[src/rtl/uart_rx_wb.sv]
// -----------------------------------------------------------------------------
// uart_rx_wb
//
// Receives 8N1 serial frames on uart_rx. Each byte with a valid stop bit is
// issued as one Wishbone pipelined write of wb_dat_o. wb_dat_o doubles as the
// one-byte holding register: it is busy from byte load until the write is
// acknowledged.
//
// Ports
//   clk_i        system clock
//   rst_ni       asynchronous active-low reset
//   uart_rx      serial input, idle high, asynchronous to clk_i
//   wb_cyc_o     Wishbone cycle, high from request until acknowledge
//   wb_stb_o     Wishbone strobe, high until the slave accepts the write
//   wb_dat_o     received byte
//   wb_stall_i   slave stall
//   wb_ack_i     slave acknowledge
//   frame_err_o  one-cycle pulse: stop bit sampled low, byte discarded
//   overrun_o    one-cycle pulse: byte completed while the holding register
//                was busy, new byte dropped
//
// Handshake: wb_stb_o acts as valid and !wb_stall_i as ready. A write is
// accepted on any cycle with wb_stb_o && !wb_stall_i; wb_dat_o holds its
// value while wb_stb_o is high. wb_cyc_o stays high until a cycle with
// wb_ack_i, which may coincide with the accepting cycle. wb_ack_i is ignored
// while no write is outstanding.
// -----------------------------------------------------------------------------
module uart_rx_wb #(
    parameter int CLKS_PER_BIT = 868
) (
    input  logic       clk_i,
    input  logic       rst_ni,
    input  logic       uart_rx,
    output logic       wb_cyc_o,
    output logic       wb_stb_o,
    output logic [7:0] wb_dat_o,
    input  logic       wb_stall_i,
    input  logic       wb_ack_i,
    output logic       frame_err_o,
    output logic       overrun_o
);

    localparam int            CW   = $clog2(CLKS_PER_BIT);
    localparam logic [CW-1:0] HALF = CW'(CLKS_PER_BIT / 2);
    localparam logic [CW-1:0] LAST = CW'(CLKS_PER_BIT - 1);

    typedef enum logic [2:0] {RX_IDLE, RX_START, RX_DATA, RX_STOP, RX_BREAK} rx_state_e;
    typedef enum logic [1:0] {W_IDLE, W_REQ, W_ACK} wb_state_e;

    // Both FSM states in one observable struct.
    typedef struct packed {
        rx_state_e rx;
        wb_state_e wb;
    } fsm_dbg_t;

    rx_state_e     rx_state, rx_next;
    wb_state_e     wb_state, wb_next;
    fsm_dbg_t      fsm_dbg;

    logic          rx_meta, rx_s;
    logic [1:0]    warm;
    logic          armed;
    logic [CW-1:0] cnt;
    logic [2:0]    bit_idx;
    logic [7:0]    shift;

    logic          cnt_clear, bit_tick, byte_done, stop_bad;

    assign fsm_dbg.rx = rx_state;
    assign fsm_dbg.wb = wb_state;

    // Two-flop synchroniser, idle (high) at reset.
    always_ff @(posedge clk_i or negedge rst_ni) begin
        if (!rst_ni) begin
            rx_meta <= 1'b1;
            rx_s    <= 1'b1;
        end else begin
            rx_meta <= uart_rx;
            rx_s    <= rx_meta;
        end
    end

    // The synchroniser's reset value is not a real observation of the line.
    // Start detection is armed only once rx_s has shown the pin high, so a
    // frame already in progress at reset release is hunted from its next
    // falling edge instead of its middle.
    always_ff @(posedge clk_i or negedge rst_ni) begin
        if (!rst_ni) begin
            warm  <= 2'b00;
            armed <= 1'b0;
        end else begin
            warm  <= {warm[0], 1'b1};
            armed <= armed | (warm[1] & rx_s);
        end
    end

    // ---------------- receive FSM ----------------
    always_ff @(posedge clk_i or negedge rst_ni) begin
        if (!rst_ni) rx_state <= RX_IDLE;
        else         rx_state <= rx_next;
    end

    always_comb begin
        rx_next = rx_state;
        case (rx_state)
            RX_IDLE:  if (armed && !rx_s) rx_next = RX_START;
            RX_START: if (cnt == HALF) rx_next = rx_s ? RX_IDLE : RX_DATA;
            RX_DATA:  if (cnt == LAST && bit_idx == 3'd7) rx_next = RX_STOP;
            RX_STOP:  if (cnt == LAST) rx_next = rx_s ? RX_IDLE : RX_BREAK;
            RX_BREAK: if (rx_s) rx_next = RX_IDLE;
            default:  rx_next = RX_IDLE;
        endcase
    end

    always_comb begin
        bit_tick  = (fsm_dbg.rx == RX_DATA) && (cnt == LAST);
        byte_done = (fsm_dbg.rx == RX_STOP) && (cnt == LAST) && rx_s;
        stop_bad  = (fsm_dbg.rx == RX_STOP) && (cnt == LAST) && !rx_s;
        // The counter restarts at every sample point so each following
        // sample lands a full bit period later.
        cnt_clear = (fsm_dbg.rx == RX_IDLE) || (fsm_dbg.rx == RX_BREAK) ||
                    ((fsm_dbg.rx == RX_START) && (cnt == HALF)) ||
                    (((fsm_dbg.rx == RX_DATA) || (fsm_dbg.rx == RX_STOP)) && (cnt == LAST));
    end

    always_ff @(posedge clk_i or negedge rst_ni) begin
        if (!rst_ni) begin
            cnt     <= '0;
            bit_idx <= 3'd0;
            shift   <= 8'h00;
        end else begin
            cnt <= cnt_clear ? '0 : cnt + CW'(1);
            if (rx_state != RX_DATA) bit_idx <= 3'd0;
            else if (bit_tick)       bit_idx <= bit_idx + 3'd1;
            if (bit_tick) shift <= {rx_s, shift[7:1]};
        end
    end

    // ---------------- Wishbone master FSM ----------------
    always_ff @(posedge clk_i or negedge rst_ni) begin
        if (!rst_ni) wb_state <= W_IDLE;
        else         wb_state <= wb_next;
    end

    always_comb begin
        wb_next = wb_state;
        case (wb_state)
            W_IDLE:  if (byte_done) wb_next = W_REQ;
            W_REQ:   if (!wb_stall_i) wb_next = wb_ack_i ? W_IDLE : W_ACK;
            W_ACK:   if (wb_ack_i) wb_next = W_IDLE;
            default: wb_next = W_IDLE;
        endcase
    end

    always_comb begin
        wb_cyc_o = (fsm_dbg.wb != W_IDLE);
        wb_stb_o = (fsm_dbg.wb == W_REQ);
    end

    // Holding register and error pulses. A byte completing on the edge where
    // the write finishes still sees a busy register and is counted as overrun.
    always_ff @(posedge clk_i or negedge rst_ni) begin
        if (!rst_ni) begin
            wb_dat_o    <= 8'h00;
            frame_err_o <= 1'b0;
            overrun_o   <= 1'b0;
        end else begin
            frame_err_o <= stop_bad;
            overrun_o   <= byte_done && (wb_state != W_IDLE);
            if (byte_done && wb_state == W_IDLE) wb_dat_o <= shift;
        end
    end

endmodule

[config.mk]
export PLATFORM = ihp-sg13g2
export DESIGN_NAME = uart_rx_wb
export DESIGN_NICKNAME = d
export VERILOG_FILES = /design/src/rtl/uart_rx_wb.sv
export SDC_FILE = /design/constraint.sdc
export NUM_CORES = 1
export LEC_CHECK = 0
export ABC_AREA = 1
export BUFFER_PORTS_ARGS = -buffer_cell sg13g2_buf_1
export CORE_UTILIZATION = 35
export DETAILED_ROUTE_END_ITERATION = 10
export GPL_TIMING_DRIVEN = 0
export PLACE_DENSITY_LB_ADDON = 0.2
export SETUP_SLACK_MARGIN = 0.3
export SLEW_MARGIN = 20
export SYNTH_ARGS = -nofsm -noshare
export SYNTH_HDL_FRONTEND = slang
export SYNTH_SLANG_ARGS = --single-unit
[constraint.sdc]
create_clock -name clk_i -period 1.4 [get_ports clk_i]
set_clock_uncertainty 0.2 [all_clocks]
set_input_delay 0 -clock clk_i [delete_from_list [all_inputs] [get_ports clk_i]]
set_output_delay 0 -clock clk_i [all_outputs]
set_load 0.01 [all_outputs]
[ihp-sg13g2_excerpts/config.mk]
# Excerpt of ihp-sg13g2/config.mk
# The design's config.mk overrides what is set with ?=.
export DONT_USE_CELLS += \
sg13g2_lgcp_1 \
sg13g2_sighold \
sg13g2_slgcp_1 \
sg13g2_dfrbp_2
export IO_PLACER_V ?= Metal2
export IO_PLACER_H ?= Metal3
export MIN_ROUTING_LAYER    ?= Metal2
export MAX_ROUTING_LAYER    ?= Metal5
[ihp-sg13g2_excerpts/tech.lef]
# Excerpt of ihp-sg13g2/lef/sg13g2_tech.lef
LAYER Metal1
  TYPE ROUTING ;
  DIRECTION HORIZONTAL ;
  PITCH 0.42 ;
  WIDTH 0.16 ;
END Metal1
LAYER Metal2
  TYPE ROUTING ;
  DIRECTION VERTICAL ;
  PITCH 0.48 ;
  WIDTH 0.20 ;
END Metal2
LAYER Metal3
  TYPE ROUTING ;
  DIRECTION HORIZONTAL ;
  PITCH 0.42 ;
  WIDTH 0.20 ;
END Metal3
LAYER Metal4
  TYPE ROUTING ;
  DIRECTION VERTICAL ;
  PITCH 0.48 ;
  WIDTH 0.20 ;
END Metal4
LAYER Metal5
  TYPE ROUTING ;
  DIRECTION HORIZONTAL ;
  PITCH 0.42 ;
  WIDTH 0.20 ;
END Metal5
# Excerpt of ihp-sg13g2/lef/sg13g2_stdcell.lef
SITE CoreSite
  CLASS CORE ;
  SIZE 0.48 BY 3.78 ;
END CoreSite
[ihp-sg13g2_excerpts/setRC.tcl]
# Excerpt of ihp-sg13g2/setRC.tcl
# kohm/um and pF/um, for estimates until the routed wires are extracted.
set_layer_rc -layer Metal2 -resistance 2.53519E-03 -capacitance 1.69121E-04
set_layer_rc -layer Metal3 -resistance 1.54329E-03 -capacitance 1.82832E-04
set_layer_rc -layer Metal4 -resistance 6.31424E-04 -capacitance 1.66454E-04
set_layer_rc -layer Metal5 -resistance 6.84051E-04 -capacitance 8.57431E-05
set_wire_rc -signal -resistance 2.07259E-03 -capacitance 1.73072E-04
set_wire_rc -clock -resistance 2.48603E-03 -capacitance 1.44812E-04
[ihp-sg13g2_excerpts/cells.lib]
/* Parts of the Liberty data used for synthesis and timing (excerpt, values as in the source). It
   holds, for a selection of cell families, the type with the most total area after synthesis (run
   1). It also covers part of the worst setup path after layout (run 1). Delay tables are given for
   some arcs of that path. Everything else is left out. */
/* ihp-sg13g2/lib/sg13g2_stdcell_typ_1p20V_25C.lib */
library (sg13g2_stdcell_typ_1p20V_25C) {
  delay_model : table_lookup;
  capacitive_load_unit (1,pf);
  leakage_power_unit : "1pW";
  time_unit : "1ns";
  voltage_unit : "1V";
  nom_temperature : 25;
  nom_voltage : 1.2;
  operating_conditions (sg13g2_stdcell_typ_1p20V_25C) {
    process : 1;
    temperature : 25;
    voltage : 1.2;
  }
  lu_table_template (TIMING_DELAY_7x7ds1) {
    variable_1 : input_net_transition;
    variable_2 : total_output_net_capacitance;
  }
  cell (sg13g2_dfrbpq_1) {
    area : 48.9888;
    cell_leakage_power : 510.516;
    pin (Q) {
      direction : "output";
      function : "IQ";
    }
    pin (CLK) {
      direction : "input";
      capacitance : 0.00276968;
      rise_capacitance : 0.00296935;
      fall_capacitance : 0.00253673;
    }
    pin (D) {
      direction : "input";
      capacitance : 0.00141962;
      rise_capacitance : 0.00140953;
      fall_capacitance : 0.00142972;
    }
    pin (RESET_B) {
      direction : "input";
      capacitance : 0.00508666;
      rise_capacitance : 0.00509659;
      fall_capacitance : 0.00507838;
    }
    ff (IQ,IQN) {
      clear : "RESET_B'";
      clocked_on : "CLK";
      next_state : "D";
    }
  }
  cell (sg13g2_dfrbpq_2) {
    area : 50.8032;
    pin (Q) {
      direction : "output";
      function : "IQ";
      timing () {
        related_pin : "CLK";
        timing_sense : non_unate;
        timing_type : rising_edge;
        cell_fall (TIMING_DELAY_7x7ds1) {
          index_1 ("0.0186, 0.0966, 0.174, 0.3294, 0.6408, 1.263, 2.5074");
          index_2 ("0.001, 0.0468, 0.078, 0.1296, 0.216, 0.36, 0.6");
          values ( \
            "0.166796, 0.229169, 0.264228, 0.321604, 0.417295, 0.576601, 0.841756", \
            "0.204373, 0.266674, 0.301771, 0.359087, 0.454836, 0.614001, 0.879566", \
            "0.229688, 0.291984, 0.327085, 0.384473, 0.480137, 0.639458, 0.904642", \
            "0.266348, 0.328652, 0.363775, 0.42114, 0.516847, 0.676008, 0.941281", \
            "0.317347, 0.379652, 0.414753, 0.472102, 0.567793, 0.727, 0.992259", \
            "0.386113, 0.448498, 0.483598, 0.540978, 0.636648, 0.795895, 1.06114", \
            "0.47277, 0.535037, 0.570129, 0.627507, 0.723248, 0.882508, 1.14765" \
          );
        }
      }
    }
    pin (CLK) {
      direction : "input";
      capacitance : 0.00277906;
      rise_capacitance : 0.00297907;
      fall_capacitance : 0.00254571;
    }
    pin (D) {
      direction : "input";
      capacitance : 0.00142328;
      rise_capacitance : 0.00141333;
      fall_capacitance : 0.00143324;
    }
    pin (RESET_B) {
      direction : "input";
      capacitance : 0.00513072;
      rise_capacitance : 0.00514108;
      fall_capacitance : 0.00512209;
    }
    ff (IQ,IQN) {
      clear : "RESET_B'";
      clocked_on : "CLK";
      next_state : "D";
    }
  }
  cell (sg13g2_inv_1) {
    area : 5.4432;
    cell_leakage_power : 63.0032;
    pin (Y) {
      direction : "output";
      function : "!(A)";
    }
    pin (A) {
      direction : "input";
      capacitance : 0.00286745;
      rise_capacitance : 0.0029192;
      fall_capacitance : 0.00281571;
    }
  }
  cell (sg13g2_inv_4) {
    area : 10.8864;
    pin (Y) {
      direction : "output";
      function : "!(A)";
      timing () {
        related_pin : "A";
        timing_sense : negative_unate;
        timing_type : combinational;
        cell_rise (TIMING_DELAY_7x7ds1) {
          index_1 ("0.0186, 0.0966, 0.174, 0.3294, 0.6408, 1.263, 2.5074");
          index_2 ("0.001, 0.0936, 0.156, 0.2592, 0.432, 0.72, 1.2");
          values ( \
            "0.01671, 0.0844096, 0.127816, 0.19952, 0.319393, 0.519524, 0.852236", \
            "0.031066, 0.126824, 0.17191, 0.243966, 0.363921, 0.563875, 0.897199", \
            "0.0379709, 0.16034, 0.210845, 0.285806, 0.406411, 0.6062, 0.939507", \
            "0.0459545, 0.212193, 0.275806, 0.363018, 0.491678, 0.694287, 1.02737", \
            "0.0547583, 0.287164, 0.373185, 0.487323, 0.642389, 0.864387, 1.20605", \
            "0.0626853, 0.384039, 0.507319, 0.662527, 0.868879, 1.14411, 1.53181", \
            "0.0663318, 0.503964, 0.678712, 0.903827, 1.19042, 1.56368, 2.05668" \
          );
        }
      }
    }
    pin (A) {
      direction : "input";
      capacitance : 0.0112211;
      rise_capacitance : 0.0114223;
      fall_capacitance : 0.0110198;
    }
  }
  cell (sg13g2_nand2_1) {
    area : 7.2576;
    cell_leakage_power : 81.2456;
    pin (Y) {
      direction : "output";
      function : "!(A*B)";
      timing () {
        related_pin : "A";
        timing_sense : negative_unate;
        timing_type : combinational;
        cell_rise (TIMING_DELAY_7x7ds1) {
          index_1 ("0.0186, 0.0966, 0.174, 0.3294, 0.6408, 1.263, 2.5074");
          index_2 ("0.001, 0.0234, 0.039, 0.0648, 0.108, 0.18, 0.3");
          values ( \
            "0.022718, 0.0868603, 0.130096, 0.20142, 0.320847, 0.520133, 0.85146", \
            "0.0437056, 0.129513, 0.174291, 0.246105, 0.365471, 0.565524, 0.89649", \
            "0.0541793, 0.163308, 0.213434, 0.287968, 0.407899, 0.606988, 0.938816", \
            "0.0673349, 0.215685, 0.278617, 0.36541, 0.493274, 0.695091, 1.0268", \
            "0.0822709, 0.29173, 0.37664, 0.49014, 0.644312, 0.865312, 1.20561", \
            "0.0964593, 0.388683, 0.511224, 0.665425, 0.871485, 1.1448, 1.53076", \
            "0.10454, 0.507495, 0.681373, 0.905076, 1.19194, 1.56387, 2.05647" \
          );
        }
      }
    }
    pin (A) {
      direction : "input";
      capacitance : 0.00288593;
      rise_capacitance : 0.00292764;
      fall_capacitance : 0.00284422;
    }
    pin (B) {
      direction : "input";
      capacitance : 0.00297812;
      rise_capacitance : 0.00309603;
      fall_capacitance : 0.0028602;
    }
  }
  cell (sg13g2_nor2_1) {
    area : 7.2576;
    cell_leakage_power : 82.9235;
    pin (Y) {
      direction : "output";
      function : "!(A+B)";
    }
    pin (A) {
      direction : "input";
      capacitance : 0.00304068;
      rise_capacitance : 0.00301218;
      fall_capacitance : 0.00306918;
    }
    pin (B) {
      direction : "input";
      capacitance : 0.00291906;
      rise_capacitance : 0.00299277;
      fall_capacitance : 0.00284534;
    }
  }
  cell (sg13g2_o21ai_1) {
    area : 9.072;
    cell_leakage_power : 126.64;
    pin (Y) {
      direction : "output";
      function : "!((A1+A2)*B1)";
    }
    pin (A1) {
      direction : "input";
      capacitance : 0.00337155;
      rise_capacitance : 0.00346418;
      fall_capacitance : 0.00327892;
    }
    pin (A2) {
      direction : "input";
      capacitance : 0.0033406;
      rise_capacitance : 0.00352754;
      fall_capacitance : 0.00315366;
    }
    pin (B1) {
      direction : "input";
      capacitance : 0.00320963;
      rise_capacitance : 0.00329962;
      fall_capacitance : 0.00311964;
    }
  }
}
# After elaboration in Yosys (flattened, before gate mapping)
# Index checks and enable logic that the tools add are counted.
[classes]
addsub = 2
mul = 0
div = 0
order_cmp = 0
eq_ne = 18
n_shift = 0
n_mux = 16
bitwise = 2
n_reduce_logical = 21
[op_table]
columns = ["cell", "count"]
rows = [
  ["two-way mux 3 bit", 8],
  ["inequality test 2 bit (second input constant)", 8],
  ["case mux 3 bit (5 select lines)", 1],
  ["adder 10 x 1 -> 10 bit (second input constant)", 1],
  ["equality test 10 bit (second input constant)", 1],
  ["equality test 10 x 9 -> 1 bit (second input constant)", 1],
  ["logical AND 1 bit", 10],
  ["two-way mux 10 bit", 1],
  ["two-way mux 2 bit", 5],
  ["equality test 3 x 2 -> 1 bit (second input constant)", 2],
  ["equality test 3 bit (second input constant)", 2],
  ["case mux 2 bit (3 select lines)", 1],
  ["AND reduction 5 bit", 1],
  ["logical OR 1 bit", 4],
  ["nonzero test 2 bit", 2],
  ["adder 3 x 1 -> 3 bit (second input constant)", 1],
  ["equality test 3 x 1 -> 1 bit (second input constant)", 1],
  ["logical NOT 3 bit", 1],
  ["inequality test 3 x 2 -> 1 bit (second input constant)", 1],
  ["AND reduction 3 bit", 1],
  ["equality test 2 x 1 -> 1 bit (second input constant)", 1],
  ["equality test 2 bit (second input constant)", 1],
  ["logical NOT 2 bit", 1],
  ["bitwise AND 1 bit", 1],
  ["other kinds (2)", 2],
]
[word_totals]
reg_bits = 41
latch_bits = 0
ram_bits = 0
romBits = 0
inputBits = 5
out_inout_bits = 12
wordCells = 71
n_memories = 0

# Logic depth before layout (Yosys ltp)
# Gate-level depths: netlist (run 1).
[depth]
word_depth = 5
depth_mapped = 10
ltp_nobuf = 10

# Least setup slack after synthesis (run 1)
# No wires, ideal clock.
[synth_timing]
path_kind = "register to register"
startpoint = "register cnt[0]"
endpoint = "register bit_idx[1]"
setup_time_ns = 0.127
arrival_time_ns = 0.873
t_required_ns = 1.073
setup_slack_ns = 0.200
stages_incl_launch_ff = 8
n_path_buf = 1
period_less_slack_ns = 1.200
cell_sequence = "dfrbpq_1 -> nand2_2 -> nor2_2 -> nand3_1 -> inv_2 -> nand2_2 -> buf_8 -> o21ai_1"
[synth_via]
elab_chain_cells = 3
[synth_rtl]
columns = ["element", "line_no", "rtl"]
rows = [
  ["start, declared", "63", "logic [CW-1:0] cnt;"],
  ["start signal, assigned", "132", "cnt <= cnt_clear ? '0 : cnt + CW'(1);"],
  ["equality test 10 bit", "116", "bit_tick = (fsm_dbg.rx == RX_DATA) && (cnt == LAST);"],
  ["logical AND 1 bit", "116", ""],
  ["nonzero test 2 bit (no source line)", "-", ""],
  ["end signal, assigned", "134", "else if (bit_tick) bit_idx <= bit_idx + 3'd1;"],
  ["end, declared", "64", "logic [2:0] bit_idx;"],
]
# Every way passes these cells.
# A chain may end at the register's enable or synchronous reset.

# Worst setup path in the final report (run 1)
[layout_timing]
startpoint = "register cnt[7]"
endpoint = "register bit_idx[0]"
# The elaborated chain is that of the path after synthesis.

# Use of the excerpt's cells after synthesis (run 1)
[synth_cell_usage]
columns = ["lib_cell", "count", "total_area_um2"]
rows = [
  ["dfrbpq_1", 41, 2008.5],
  ["nand2_1", 46, 333.8],
  ["nor2_1", 27, 196.0],
  ["inv_1", 22, 119.8],
  ["o21ai_1", 7, 63.5],
  ["inv_4", 1, 10.9],
  ["other types (15)", 61, 600.6],
  ["all cells", 205, 3333.1],
]

# Slew, load and delay along the final worst setup path (run 1)
# With extracted wires. A load is pins plus wire; the timer also models wire resistance, so a delay can differ from the table's value at that load.
[layout_launch]
path_kind = "register to register"
launch_clk_at_ns = 0.2258
[layout_path_arcs]
columns = ["lib_cell", "pins", "edges", "input_wire_delay_ns", "in_slew_ns", "fanout", "load_pF", "cell_delay_ns", "out_arrival_ns"]
rows = [
  ["dfrbpq_2", "CLK to Q", "rise to fall", 0.0000, 0.0428, 3, 0.0214, 0.2061, 0.4319],
  ["inv_4", "A to Y", "fall to rise", 0.0002, 0.0454, 2, 0.0122, 0.0309, 0.4630],
  ["nand2_2", "A to Y", "rise to fall", 0.0002, 0.0241, 1, 0.0080, 0.0447, 0.5079],
  ["nor2_2", "A to Y", "fall to rise", 0.0001, 0.0357, 2, 0.0077, 0.0650, 0.5730],
  ["nand3_1", "B to Y", "rise to fall", 0.0001, 0.0508, 2, 0.0131, 0.1391, 0.7122],
  ["buf_1", "A to X", "fall to fall", 0.0002, 0.1304, 1, 0.0034, 0.1002, 0.8125],
  ["buf_2", "A to X", "fall to fall", 0.0000, 0.0247, 4, 0.0211, 0.0907, 0.9032],
  ["buf_1", "A to X", "fall to fall", 0.0003, 0.0440, 1, 0.0073, 0.0791, 0.9826],
  ["nand2_1", "A to Y", "fall to rise", 0.0001, 0.0324, 3, 0.0134, 0.0640, 1.0467],
  ["inv_1", "A to Y", "rise to fall", 0.0001, 0.0710, 2, 0.0079, 0.0546, 1.1013],
  ["nand2_1", "A to Y", "fall to rise", 0.0000, 0.0390, 1, 0.0046, 0.0395, 1.1409],
  ["o21ai_1", "B1 to Y", "rise to fall", 0.0000, 0.0400, 1, 0.0043, 0.0510, 1.1919],
]
[layout_capture]
arrival_time_ns = 1.1919
t_required_ns = 1.3095
setup_slack_ns = 0.1175

==> impl_summary.md, run 1 <==
Floorplan
Pin placement for this block handled 17 I/O pins. The floorplan step defined a die boundary enclosing 17600 µm². The number of rows created at floorplan is 25.

Measured along the y axis, the die boundary spans 133 µm. The placeable core region is 9160 µm². Across the placement rows, the number of tap cells is 0. The initial standard-cell utilization of the core is 0.364.

The x dimension of the die is 133 µm.

Worst setup path
The signal arrival time at the worst endpoint is 1.19 ns. Along the worst path, the maximum fanout reaches 4. The kind of cell with the highest combined delay along the critical path is buffers and inverters.

The worst setup path is launched from a flip-flop. The required time at the endpoint of the critical path is 1.31 ns. The element type at the critical path end is a flip-flop. The type of the worst setup path is flip-flop to flip-flop.

The highest-delay cell along the critical path is sg13g2_dfrbpq_2. The combined buffer and inverter count along the critical path is 5. Traced cell by cell, the critical path runs through inv_4 > nand2_2 > nor2_2 > nand3_1 > buf_1 > buf_2 > buf_1 > nand2_1 > inv_1 > nand2_1 > o21ai_1. The peak per-stage delay on the critical path is about 0.21 ns.

Synth
The number of different library cells used by synthesis comes to 21. The instance count of the mapped netlist is 205. The synthesis warning total is 1. The cell area that synthesis handed to floorplanning was 3330 µm². Averaged over all synthesized cells, the footprint is 16.3 µm². The number of nets in the synthesized netlist is 210. Counting flops and latches in the post-synthesis netlist gives 41. For this run, the register share of the synthesized area comes to 0.603.

Global routing
Across every metal layer, demand over resource in global routing totals 0.0459. The largest net degree at the start of global routing is 9. The number of global-route vias before repair was approximately 1500. The first-pass GRT wire length is approximately 8800 µm. The total overflow left after global routing is 0. The initial antenna violation count was 0.

Power
The power density relative to cell area is 603 nW/µm². The static leakage power is ~320 nW. The worst-case vdd ir drop is 5.25 mV.

The design draws 2.70 mW.

Routing
The detailed router put a total of 3140 µm of wire on Metal2. Dividing the detail-routed wire length by the instance count gives 19.6 µm. The amount of wire on Metal3 after detailed routing is 2400 µm. For this block, the routed nets add up to 5640 µm of wire. The first TritonRoute pass finished after 4 iterations.

In the routed layout, each cell is associated on average with a via count of 5.25. The initial DRC count is slightly below 80. After detailed routing, the Metal4 layer carries 97 µm of wire. For this block, the via count after detailed routing is 1512. For this run, design rule violations remaining after detail routing come to 0. The count of nets left with antenna violations once routing finished came out at 0.

The highest layer used for signal routing is Metal4.

STA
Across all setup checks in the final design, the least slack found is 0.118 ns. The final period demand of the worst path is 1.28 ns. The number of setup violations in the final report is 0. The setup TNS after final layout is 0 ns.

The measured slew at the worst slew-check pin is ~0.24 ns. Setup repair after global routing could not meet its margin everywhere. The final-report max-slew violation count is 0.

The highest attainable clock frequency is 0.780 GHz. The final clock period utilization by the worst path is 0.916. In this run the tightest slew margin relative to its limit is 0.904. The final count of hold timing violations is 1. The max-fanout violation count was 0. The final hold slack is -0.00166 ns.

Final layout
The most frequent standard cell in the layout excluding fill and tap cells is sg13g2_buf_1. At the end of the flow the core is filled with cells to 0.488. The count of non-filler cells in the finished layout is 288. In the final layout, the share of cells above drive strength 1 is 0.316. The repair_antennas step left the layout with diodes totalling 0. Relative to the synthesized area, the layout overhead comes to 34.2%. In the layout the commonest cells are sg13g2_buf_1 (46), sg13g2_dfrbpq_1 (29), sg13g2_inv_1 (28), sg13g2_nand2_1 (26), sg13g2_nand2_2 (25). The final layout net count is ~290.

Clock network
No sink is reached through more buffers than the 2 on the longest clock path. The clock tree from TritonCTS is built. In this run the clock root is driven by a sg13g2_buf_4. Clock-pin slew was measured on the worst setup and hold paths at ~0.04 ns. Clock latency on the worst-skew pair, taken at its later pin, is approximately 0.23 ns. The clock sink count is 41. The CTS buffer count is 9.

The count of H-tree levels built during CTS is 3.

Place
The worst slack after detailed placement is -0.217 ns. The final weighted congestion of routability-driven global placement is ~0.45. The count of buffers added on input and output ports is 16. Once detailed placement completed, the half-perimeter wirelength came to 3620 µm. The total placed cells including tap cells is 234.

Outcome
The final reports fail on hold timing. The run finished, with violations left.

Job
The max-capacitance violation count is 0.

Hold path
The min-delay analysis places its worst path in the category flip-flop to flip-flop.
-- flip-flops by register name, summed over array words and instances (netlist names) --
| signal | cells |
|---|---|
| warm | 2 |
| overrun_o | 1 |
| armed | 1 |
| cnt | 10 |
| wb_dat_o | 8 |
| frame_err_o | 1 |
| rx_meta | 1 |
| wb_state | 2 |
| rx_state | 3 |
| bit_idx | 3 |
| shift | 8 |
| rx_s | 1 |
-- worst reg2reg max path: cells and delay by family, from the launching register on --
family	cells	stage delay, ns
flops	1	0.21
buf+inv	5	0.35
simple gates	5	0.35
compound gates	1	0.05
-- through the flow --
stage	area, µm²	hold WS (ns)
after floorplan	3340	-0.149
after global placement	3460	-0.0906
after detailed placement	3550	-0.0919
after CTS	4190	0.00197
after global routing	4470	0.00459
final	4470	-0.00166
-- kinds of logic after synthesis --
family	count (synthesis)	synth area share
buf+inv	29	0.0572
simple gates	116	0.283
other cells	1	0.00218
flops	41	0.603
xor+xnor	2	0.00871
compound gates	16	0.0468
-- power by group --
group | switching [mW] | internal [mW]
clock | 0.275 | 0.251
sequential | 0.0602 | 1.69
combinational | 0.229 | 0.185
total | 0.564 | 2.13
-- worst paths after layout --
| kind | slack, ns | start | cells past startpoint | to |
|---|---|---|---|---|
| max | 0.12 | cnt[7] | 11 | bit_idx[0] |
| min in group asynchronous | 0.24 | rst_ni | 3 | shift[3] |
| min | -0.002 | rx_meta | 0 | rx_s |
| max in group asynchronous | 0.43 | rst_ni | 4 | cnt[7] |
| min reg2reg | -0.002 | rx_meta | 0 | rx_s |
| max reg2reg | 0.12 | cnt[7] | 11 | bit_idx[0] |
-- Yosys cell counts --
cell	count	area [µm²]
sg13g2_tiehi	1	7.26
sg13g2_nand2_1	46	334
sg13g2_nand2_2	5	54.4
sg13g2_buf_8	1	23.6
sg13g2_nor4_1	4	43.5
sg13g2_nand4_1	1	10.9
sg13g2_nor3_1	12	109
sg13g2_a21oi_1	6	54.4
sg13g2_inv_2	3	21.8
sg13g2_inv_4	1	10.9
sg13g2_nor2_2	2	21.8
sg13g2_nor2b_1	1	9.07
sg13g2_and2_1	1	9.07
sg13g2_nand3_1	17	154
sg13g2_buf_1	2	14.5
sg13g2_inv_1	22	120
sg13g2_nor2_1	27	196
sg13g2_dfrbpq_1	41	2010
sg13g2_xnor2_1	2	29.0
sg13g2_a21o_1	3	38.1
sg13g2_o21ai_1	7	63.5
-- area by class of cell --
type,instances,area [µm²]
Clock inverter,7,38.1
Inverter,26,161
Timing Repair Buffer,67,737
Multi-Input combinational cell,134,1300
Buffer,3,63.5
Sequential cell,41,2030
Tie cell,1,7.26
Fill cell,537,4690
Clock buffer,9,131
-- repair_timing --
action	CTS	global route
hold endpoints to repair	7	0
hold buffers	5	0
pin swaps	6	11
gates cloned	0	0
setup endpoints to repair	35	36
setup buffers	22	11
resized for setup	40	43
-- per-layer routing --
metal   vias to the layer above  track usage
Metal1                      845            -
Metal2                      651        0.116
Metal3                       16       0.0729
Metal4                        0            0
Metal5                        -            0
Note: power is estimated with default switching activity, not from simulation.
==> run 2: changes to the inputs <==
CORE_ASPECT_RATIO = 1.75   (was not set)
==> run 2 against run 1 <==
The flow now finishes without violations. Via count grew 7.5%. Utilization grew 1.3 points. Worst hold slack gained 0.027 ns. Sequential share of layout area shrank 1.2 points. Combinational power grew 12%. Die area grew 1.5%. Critical path depth grew 1. First-iteration DRC count grew 23%. Clock power is essentially flat. Clock-buffer cell count is the same. Critical path type unchanged.
==> impl_summary.md, run 2 (same netlist as run 1, synthesis figures left out) <==
Outcome
The run finished with clean final reports.

Routing
Dividing the detail-routed via count by the number of cells gives ~5.4. For this run, the detailed router's first-pass iteration total came to 4. For this run, design rule violations remaining after detail routing come to 0. The count of vias placed by the detailed router is 1626. The detail-routed net length per standard cell is 20.1 µm.

The total detailed-routing wirelength is 6060 µm. The number of antenna-violating nets in the routed design is 0. The initial DRC count is 96.

Global routing
The number of global-route vias before repair is 1633. Summed over all layers, the global routing overflow is 0. Entering global routing, the biggest net connects 9 pins. The first global-routing pass estimated between 9000 and 10000 µm of wire. The initial antenna violation count is 0. The global router's overall resource usage is 0.0514.

Floorplan
The die footprint is 17800 µm². In this run the horizontal extent of the chip is 109 µm. The number of well taps is 0. The height of the die is around 160 µm. The initial standard-cell utilization of the core is 0.364. The number of placed I/O pins is 17.

The number of rows created at floorplan is 33. The placeable core region is 9160 µm².

STA
After layout, the minimum clock period comes to 1.34 ns. The highest attainable clock frequency is ~0.75 GHz. At the pin with the least slew margin, the transition time is between 0.2 and 0.25 ns.

Setup violations remaining at the end of the flow were counted as 0. The final-report max-slew violation count was 0. The max-fanout violation count was 0.

Setup repair after global routing could not meet its margin everywhere. The final count of hold timing violations was 0. In the finished design, the share of the clock period the worst path needs comes to 0.955.

The worst relative slew slack is 0.900.

Power
The power density relative to cell area is 598 nW/µm². The static leakage power is 310 nW. Power comes to between 2 and 3 mW.

The worst-case vdd ir drop is about 5.1 mV.

Hold path
In this run the worst hold path is classified as primary input to flip-flop.

Final layout
After the flow finishes, the layout carries non-filler instances totaling 302. Of the cells placed in the final design, the portion with a size suffix greater than 1 is 0.311. The library cells used most frequently in the layout, excluding fill and tap cells, are sg13g2_buf_1 (59), sg13g2_dfrbpq_1 (29), sg13g2_inv_1 (27), sg13g2_nand2_2 (26), sg13g2_nand2_1 (25). After filler insertion, the fill cell instance count of the layout stands at about 550. The final layout net count is 302.

The largest registers in the layout are cnt: 10 flops, shift: 8 flops, wb_dat_o: 8 flops. The register with the highest flop count is cnt. The antenna diode count is 0. The library cell used most frequently in the layout, excluding fill and tap cells, is sg13g2_buf_1. The number of flip-flops in the largest register is 10. The post-synthesis to final-layout area growth is 37.7%.

Place
The final weighted congestion of routability-driven global placement is between 0.4 and 0.5. Buffers placed on the I/O ports in this run total 16. Once detailed placement completed, the half-perimeter wirelength came to 3860 µm. The total placed cells including tap cells is approximately 230.

Job
The max-capacitance violation count is 0.

Worst setup path
The worst setup path is of the flip-flop to flip-flop kind. The most critical setup path has its startpoint at cnt[1]. The peak per-stage delay on the critical path is 0.20 ns. Counting cells, the worst reg-to-reg path comes to 12. The most repeated library cell on the critical path is sg13g2_buf_1. Data arrives at the worst endpoint at 1.25 ns.

The worst register-to-register path ends at overrun_o. The required time at the endpoint of the critical path is 1.31 ns. The start of the worst register-to-register path is cnt[1]. The largest fanout on the critical path is 2. The element type at the critical path end is a flip-flop. The setup slack of the worst register-to-register path is 0.06 ns. The kind of start point of the critical path is a flip-flop.

The critical path goes through nand2_2 > nor2_2 > nand3_1 > buf_1 > inv_2 > nand2_2 > buf_1 > buf_1 > buf_1 > buf_1 > buf_1 > nor2_1. The critical path ends at overrun_o. Among all stages on the critical path, the largest delay is contributed by sg13g2_dfrbpq_2.

Clock network
Counting every sink on the clock net gives 41. After clock tree synthesis, the clock-pin slew on the worst setup and hold paths is 0.05 ns. Buffers inserted during clock tree synthesis total 9. TritonCTS built the clock tree. The largest buffer count on any clock path is 2.

At the later pin of the worst-skew pair, clock insertion delay measures 0.23 ns. The clock root buffer is sg13g2_buf_4. The count of H-tree levels built during CTS is 3.
[run 2: cell types whose count changed in the layout (fill, tap and decap cells not counted), sizes merged]
cell and delta:
buf +13, dlygate4sd3 +1
[run 2: how the worst min path moves through the flow]
| stage | endpoint | from | slack (ns) | cells past startpoint |
|---|---|---|---|---|
| floorplan | rx_meta | uart_rx | -0.15 | 1 |
| global placement | rx_meta | uart_rx | -0.09 | 2 |
| detailed placement | rx_meta | uart_rx | -0.09 | 2 |
| CTS | rx_meta | uart_rx | 0.01 | 3 |
| global route | rx_meta | uart_rx | 0.02 | 3 |
| finish | rx_meta | uart_rx | 0.02 | 3 |
[run 2: power breakdown]
part	internal [mW]	total, mW	switching, mW
registers	1.69	1.75	0.0583
clock network	0.251	0.526	0.275
logic	0.192	0.464	0.272
[run 2: layer usage]
metal / part of all wire / wire (µm) / track usage
Metal5: 0 / 0 / 0
Metal4: 0.038 / 231 / 0.00166
Metal3: 0.33 / 2000 / 0.0584
Metal2: 0.63 / 3830 / 0.162
[run 2: what timing repair did]
| item | in CTS | in global routing |
|---|---|---|
| gates resized for setup | 71 | 16 |
| endpoints found under the setup margin | 35 | 36 |
| hold buffers | 6 | 0 |
| setup buffers | 42 | 4 |
| hold endpoints to repair | 9 | 0 |
| pin swaps | 13 | 6 |
[run 2: final cells by class]
| class | instances | area (µm²) | share of cell area |
|---|---|---|---|
| clock buffers | 9 | 131 | 0.0285 |
| flip-flops and latches | 41 | 2030 | 0.442 |
| plain buffers | 3 | 63.5 | 0.0138 |
| tie cells | 1 | 7.26 | 0.00158 |
| inverters | 26 | 160 | 0.0348 |
| multi-input cells | 134 | 1320 | 0.287 |
| clock inverters | 7 | 38.1 | 0.00830 |
| repair buffers | 81 | 842 | 0.183 |
[run 2: worst max-delay path: cells and delay by family (launching register included)]
family	cells	cell delay, ns
flops	1	0.20
simple gates	5	0.35
buf+inv	7	0.47
[run 2: metrics by stage]
stage / setup TNS (ns) / worst slack (ns) / hold slack (ns) / util / area, µm²
4_1_cts: 0 / 0.105 / 0.0114 / 0.487 / 4470
5_1_grt: -0.0984 / -0.0331 / 0.0247 / 0.501 / 4590
2_1_floorplan: 0 / 0.236 / -0.149 / - / 3340
3_3_place_gp: -2.48 / -0.0708 / -0.0907 / 0.378 / 3460
6_report: 0 / 0.0634 / 0.0249 / 0.501 / 4590
3_5_place_dp: -2.86 / -0.205 / -0.0930 / 0.388 / 3550
==> run 3: changes to the inputs <==
CELL_PAD_IN_SITES_DETAIL_PLACEMENT = 2   (was not set)
CELL_PAD_IN_SITES_GLOBAL_PLACEMENT = 2   (was not set)
CORE_MARGIN = 25   (was not set)
==> run 3 against run 2 <==
Worst hold slack improved by 0.0037 ns. Via count grew 1.2%. Maximum frequency shrank 1.1%. Non-clock buffer count shrank 9. Combinational power increased by 5.0%.
==> impl_summary.md, run 3 (same netlist as run 1, synthesis figures left out) <==
Outcome
The flow ran to the end, and the final reports show no timing, DRC or antenna violations.

Floorplan
The initial utilization of the core area, before any placement, comes to 0.366. The number of well taps is 0. The floorplan step defined a die boundary enclosing 22200 µm².

The placeable core region is 9100 µm². The floorplan has 33 rows. The number of placed I/O pins is 17.

Measured along the x axis, the die boundary spans between 100 and 150 µm. The height of the die is 179 µm.

Routing
For this run, design rule violations remaining after detail routing come to 0. The first detailed-routing pass took 3 iterations. Summed over all layers, the routed wires come to 7820 µm. The detailed router finished its first iteration with 63 violations. Dividing the detail-routed wire length by the instance count gives 26.7 µm. The count of vias placed by the detailed router is 1646.

Dividing the detail-routed via count by the number of cells gives 5.62. The number of antenna-violating nets in the routed design is 0.

STA
Setup repair after global routing could not meet its margin everywhere. The final-report max-slew violation count is 0. The setup TNS after final layout is 0 ns. Dividing the final minimum period by the clock period gives 0.965.

The final count of hold timing violations came to 0. The highest attainable clock frequency is 0.740 GHz. The worst relative slew slack is 0.905.

For the pin with the worst max-slew slack, the measured transition is 0.238 ns. The worst path needs 1.35 ns of the cycle, external delays included. The max-fanout violation count was 0. Setup violations remaining at the end of the flow were counted as 0.

Final layout
The multi-input gate area in the final layout is 1300 µm². The number of flip-flops in the largest register is 10. The largest registers in the layout are cnt: 10 flops, shift: 8 flops, wb_dat_o: 8 flops. The most frequent standard cell in the layout excluding fill and tap cells is sg13g2_buf_1. The final design area excluding fillers is ~4500 µm².

In the layout the commonest cells are sg13g2_buf_1 (51), sg13g2_dfrbpq_1 (30), sg13g2_nand2_1 (29), sg13g2_inv_1 (27), sg13g2_nand2_2 (22). The post-synthesis to final-layout area growth is 35.5%. For this run, the share of the core covered by cells in the final layout is 0.496. 0 antenna diodes ended up in the layout. The number of fill cells is around 600. The register with the highest flop count is cnt. The final layout net count is 293.

Of the cells placed in the final design, the portion with a size suffix greater than 1 is 0.297. The area occupied by registers is between 2000 and 2500 µm².

Clock network
CTS saw 41 sinks. The largest buffer count on any clock path is 2. Clock-pin slew was measured on the worst setup and hold paths at 0.05 ns.

The clock root buffer is sg13g2_buf_4. The later pin in the worst-skew pair is clocked with a latency of roughly 0.23 ns. The clock tree from TritonCTS is built. The CTS buffer count is 9. The H-tree generated during clock tree synthesis spans 3 levels.

Worst setup path
The endpoint of the worst register-to-register path is shift[0]. STA classifies the critical path endpoint as a flip-flop. The largest fanout on the critical path is 2. The kind of start point of the critical path is a flip-flop. The start of the worst register-to-register path is cnt[4].

The setup slack of the worst register-to-register path is 0.05 ns. The type of the worst setup path is flip-flop to flip-flop. The worst register-to-register path has a depth of 12. The required time at the endpoint of the critical path is 1.31 ns. The signal arrival time at the worst endpoint is 1.26 ns.

Global routing
In the global route stage, overall resource usage came out at 0.0509. The initial antenna violation count is 0. The total grt overflow is 0. The number of global-route vias before repair is between 1500 and 2000. The first-pass GRT wire length is 12200 µm. The largest net degree at the start of global routing is 9.

Power
The power density relative to cell area is 612 nW/µm². The static leakage power is 301 nW. The worst-case vdd ir drop is between 5 and 6 mV.

Summing internal, switching and leakage power gives 2.76 mW.

Place
The placement-stage cell area is 3550 µm². The number of input and output port buffers inserted is 16. The congestion estimate from routability-driven global placement came to 0.469. The half-perimeter wire length after placement is around 5300 µm.

Job
The max-capacitance violation count is 0.

Hold path
The type of the most critical hold path is primary input to async pin.
## run 3: power by group
part           switching [mW]  total (mW)  internal (mW)
combinational           0.298       0.487          0.189
sequential             0.0549        1.75           1.69
clock                   0.278       0.529          0.251
total                   0.631        2.76           2.13
## run 3: worst max-delay path by stage
stage | to | from | depth (start not counted)
2_1_floorplan | shift[7] | cnt[0] | 7
3_3_place_gp | wb_state[1] | rst_ni | 1
3_5_place_dp | wb_dat_o[4] | cnt[1] | 11
4_1_cts | wb_dat_o[4] | cnt[4] | 11
5_1_grt | wb_dat_o[0] | cnt[6] | 11
6_report | shift[0] | cnt[4] | 12
## run 3: per-layer routing
layer / routed length (µm) / GRT usage / vias up
Metal1: - / - / 861
Metal3: 2530 / 0.0588 / 12
Metal2: 5240 / 0.159 / 773
Metal5: 0 / 0 / -
Metal4: 53 / 0 / 0
## run 3: what timing repair did
action                     CTS  global route
pin swaps                    9             7
hold endpoints to repair     8             0
resized for setup           59            21
setup buffers               29             8
hold buffers                 6             0
setup endpoints to repair   35            36
## run 3: through the flow
| stage | std cells | hold slack [ns] | setup slack [ns] |
|---|---|---|---|
| floorplan | 205 | -0.149 | 0.236 |
| global placement | 221 | -0.0888 | -0.0120 |
| CTS | 285 | 0.0219 | 0.112 |
| detailed placement | 234 | -0.0861 | -0.296 |
| finish | 293 | 0.0285 | 0.0489 |
| global route | 293 | 0.0426 | 0.000452 |
## run 3: area by class of cell
| cell class | count | area share |
|---|---|---|
| flip-flops and latches | 41 | 0.449 |
| plain buffers | 3 | 0.0141 |
| clock inverters | 7 | 0.00844 |
| repair buffers | 72 | 0.175 |
| inverters | 26 | 0.0354 |
| multi-input cells | 134 | 0.288 |
| clock buffers | 9 | 0.0289 |
| tie cells | 1 | 0.00161 |
## run 3: worst max-delay path, stage by stage (launching register included)
cell and delay [ns]:
sg13g2_dfrbpq_2 0.20, sg13g2_inv_4 0.03, sg13g2_nand2_2 0.05, sg13g2_nor2_2 0.07
sg13g2_nand3_1 0.14, sg13g2_inv_2 0.07, sg13g2_nand2_2 0.09, sg13g2_buf_1 0.10
sg13g2_buf_1 0.07, sg13g2_buf_1 0.06, sg13g2_buf_1 0.06, sg13g2_nand2_1 0.04
sg13g2_o21ai_1 0.06
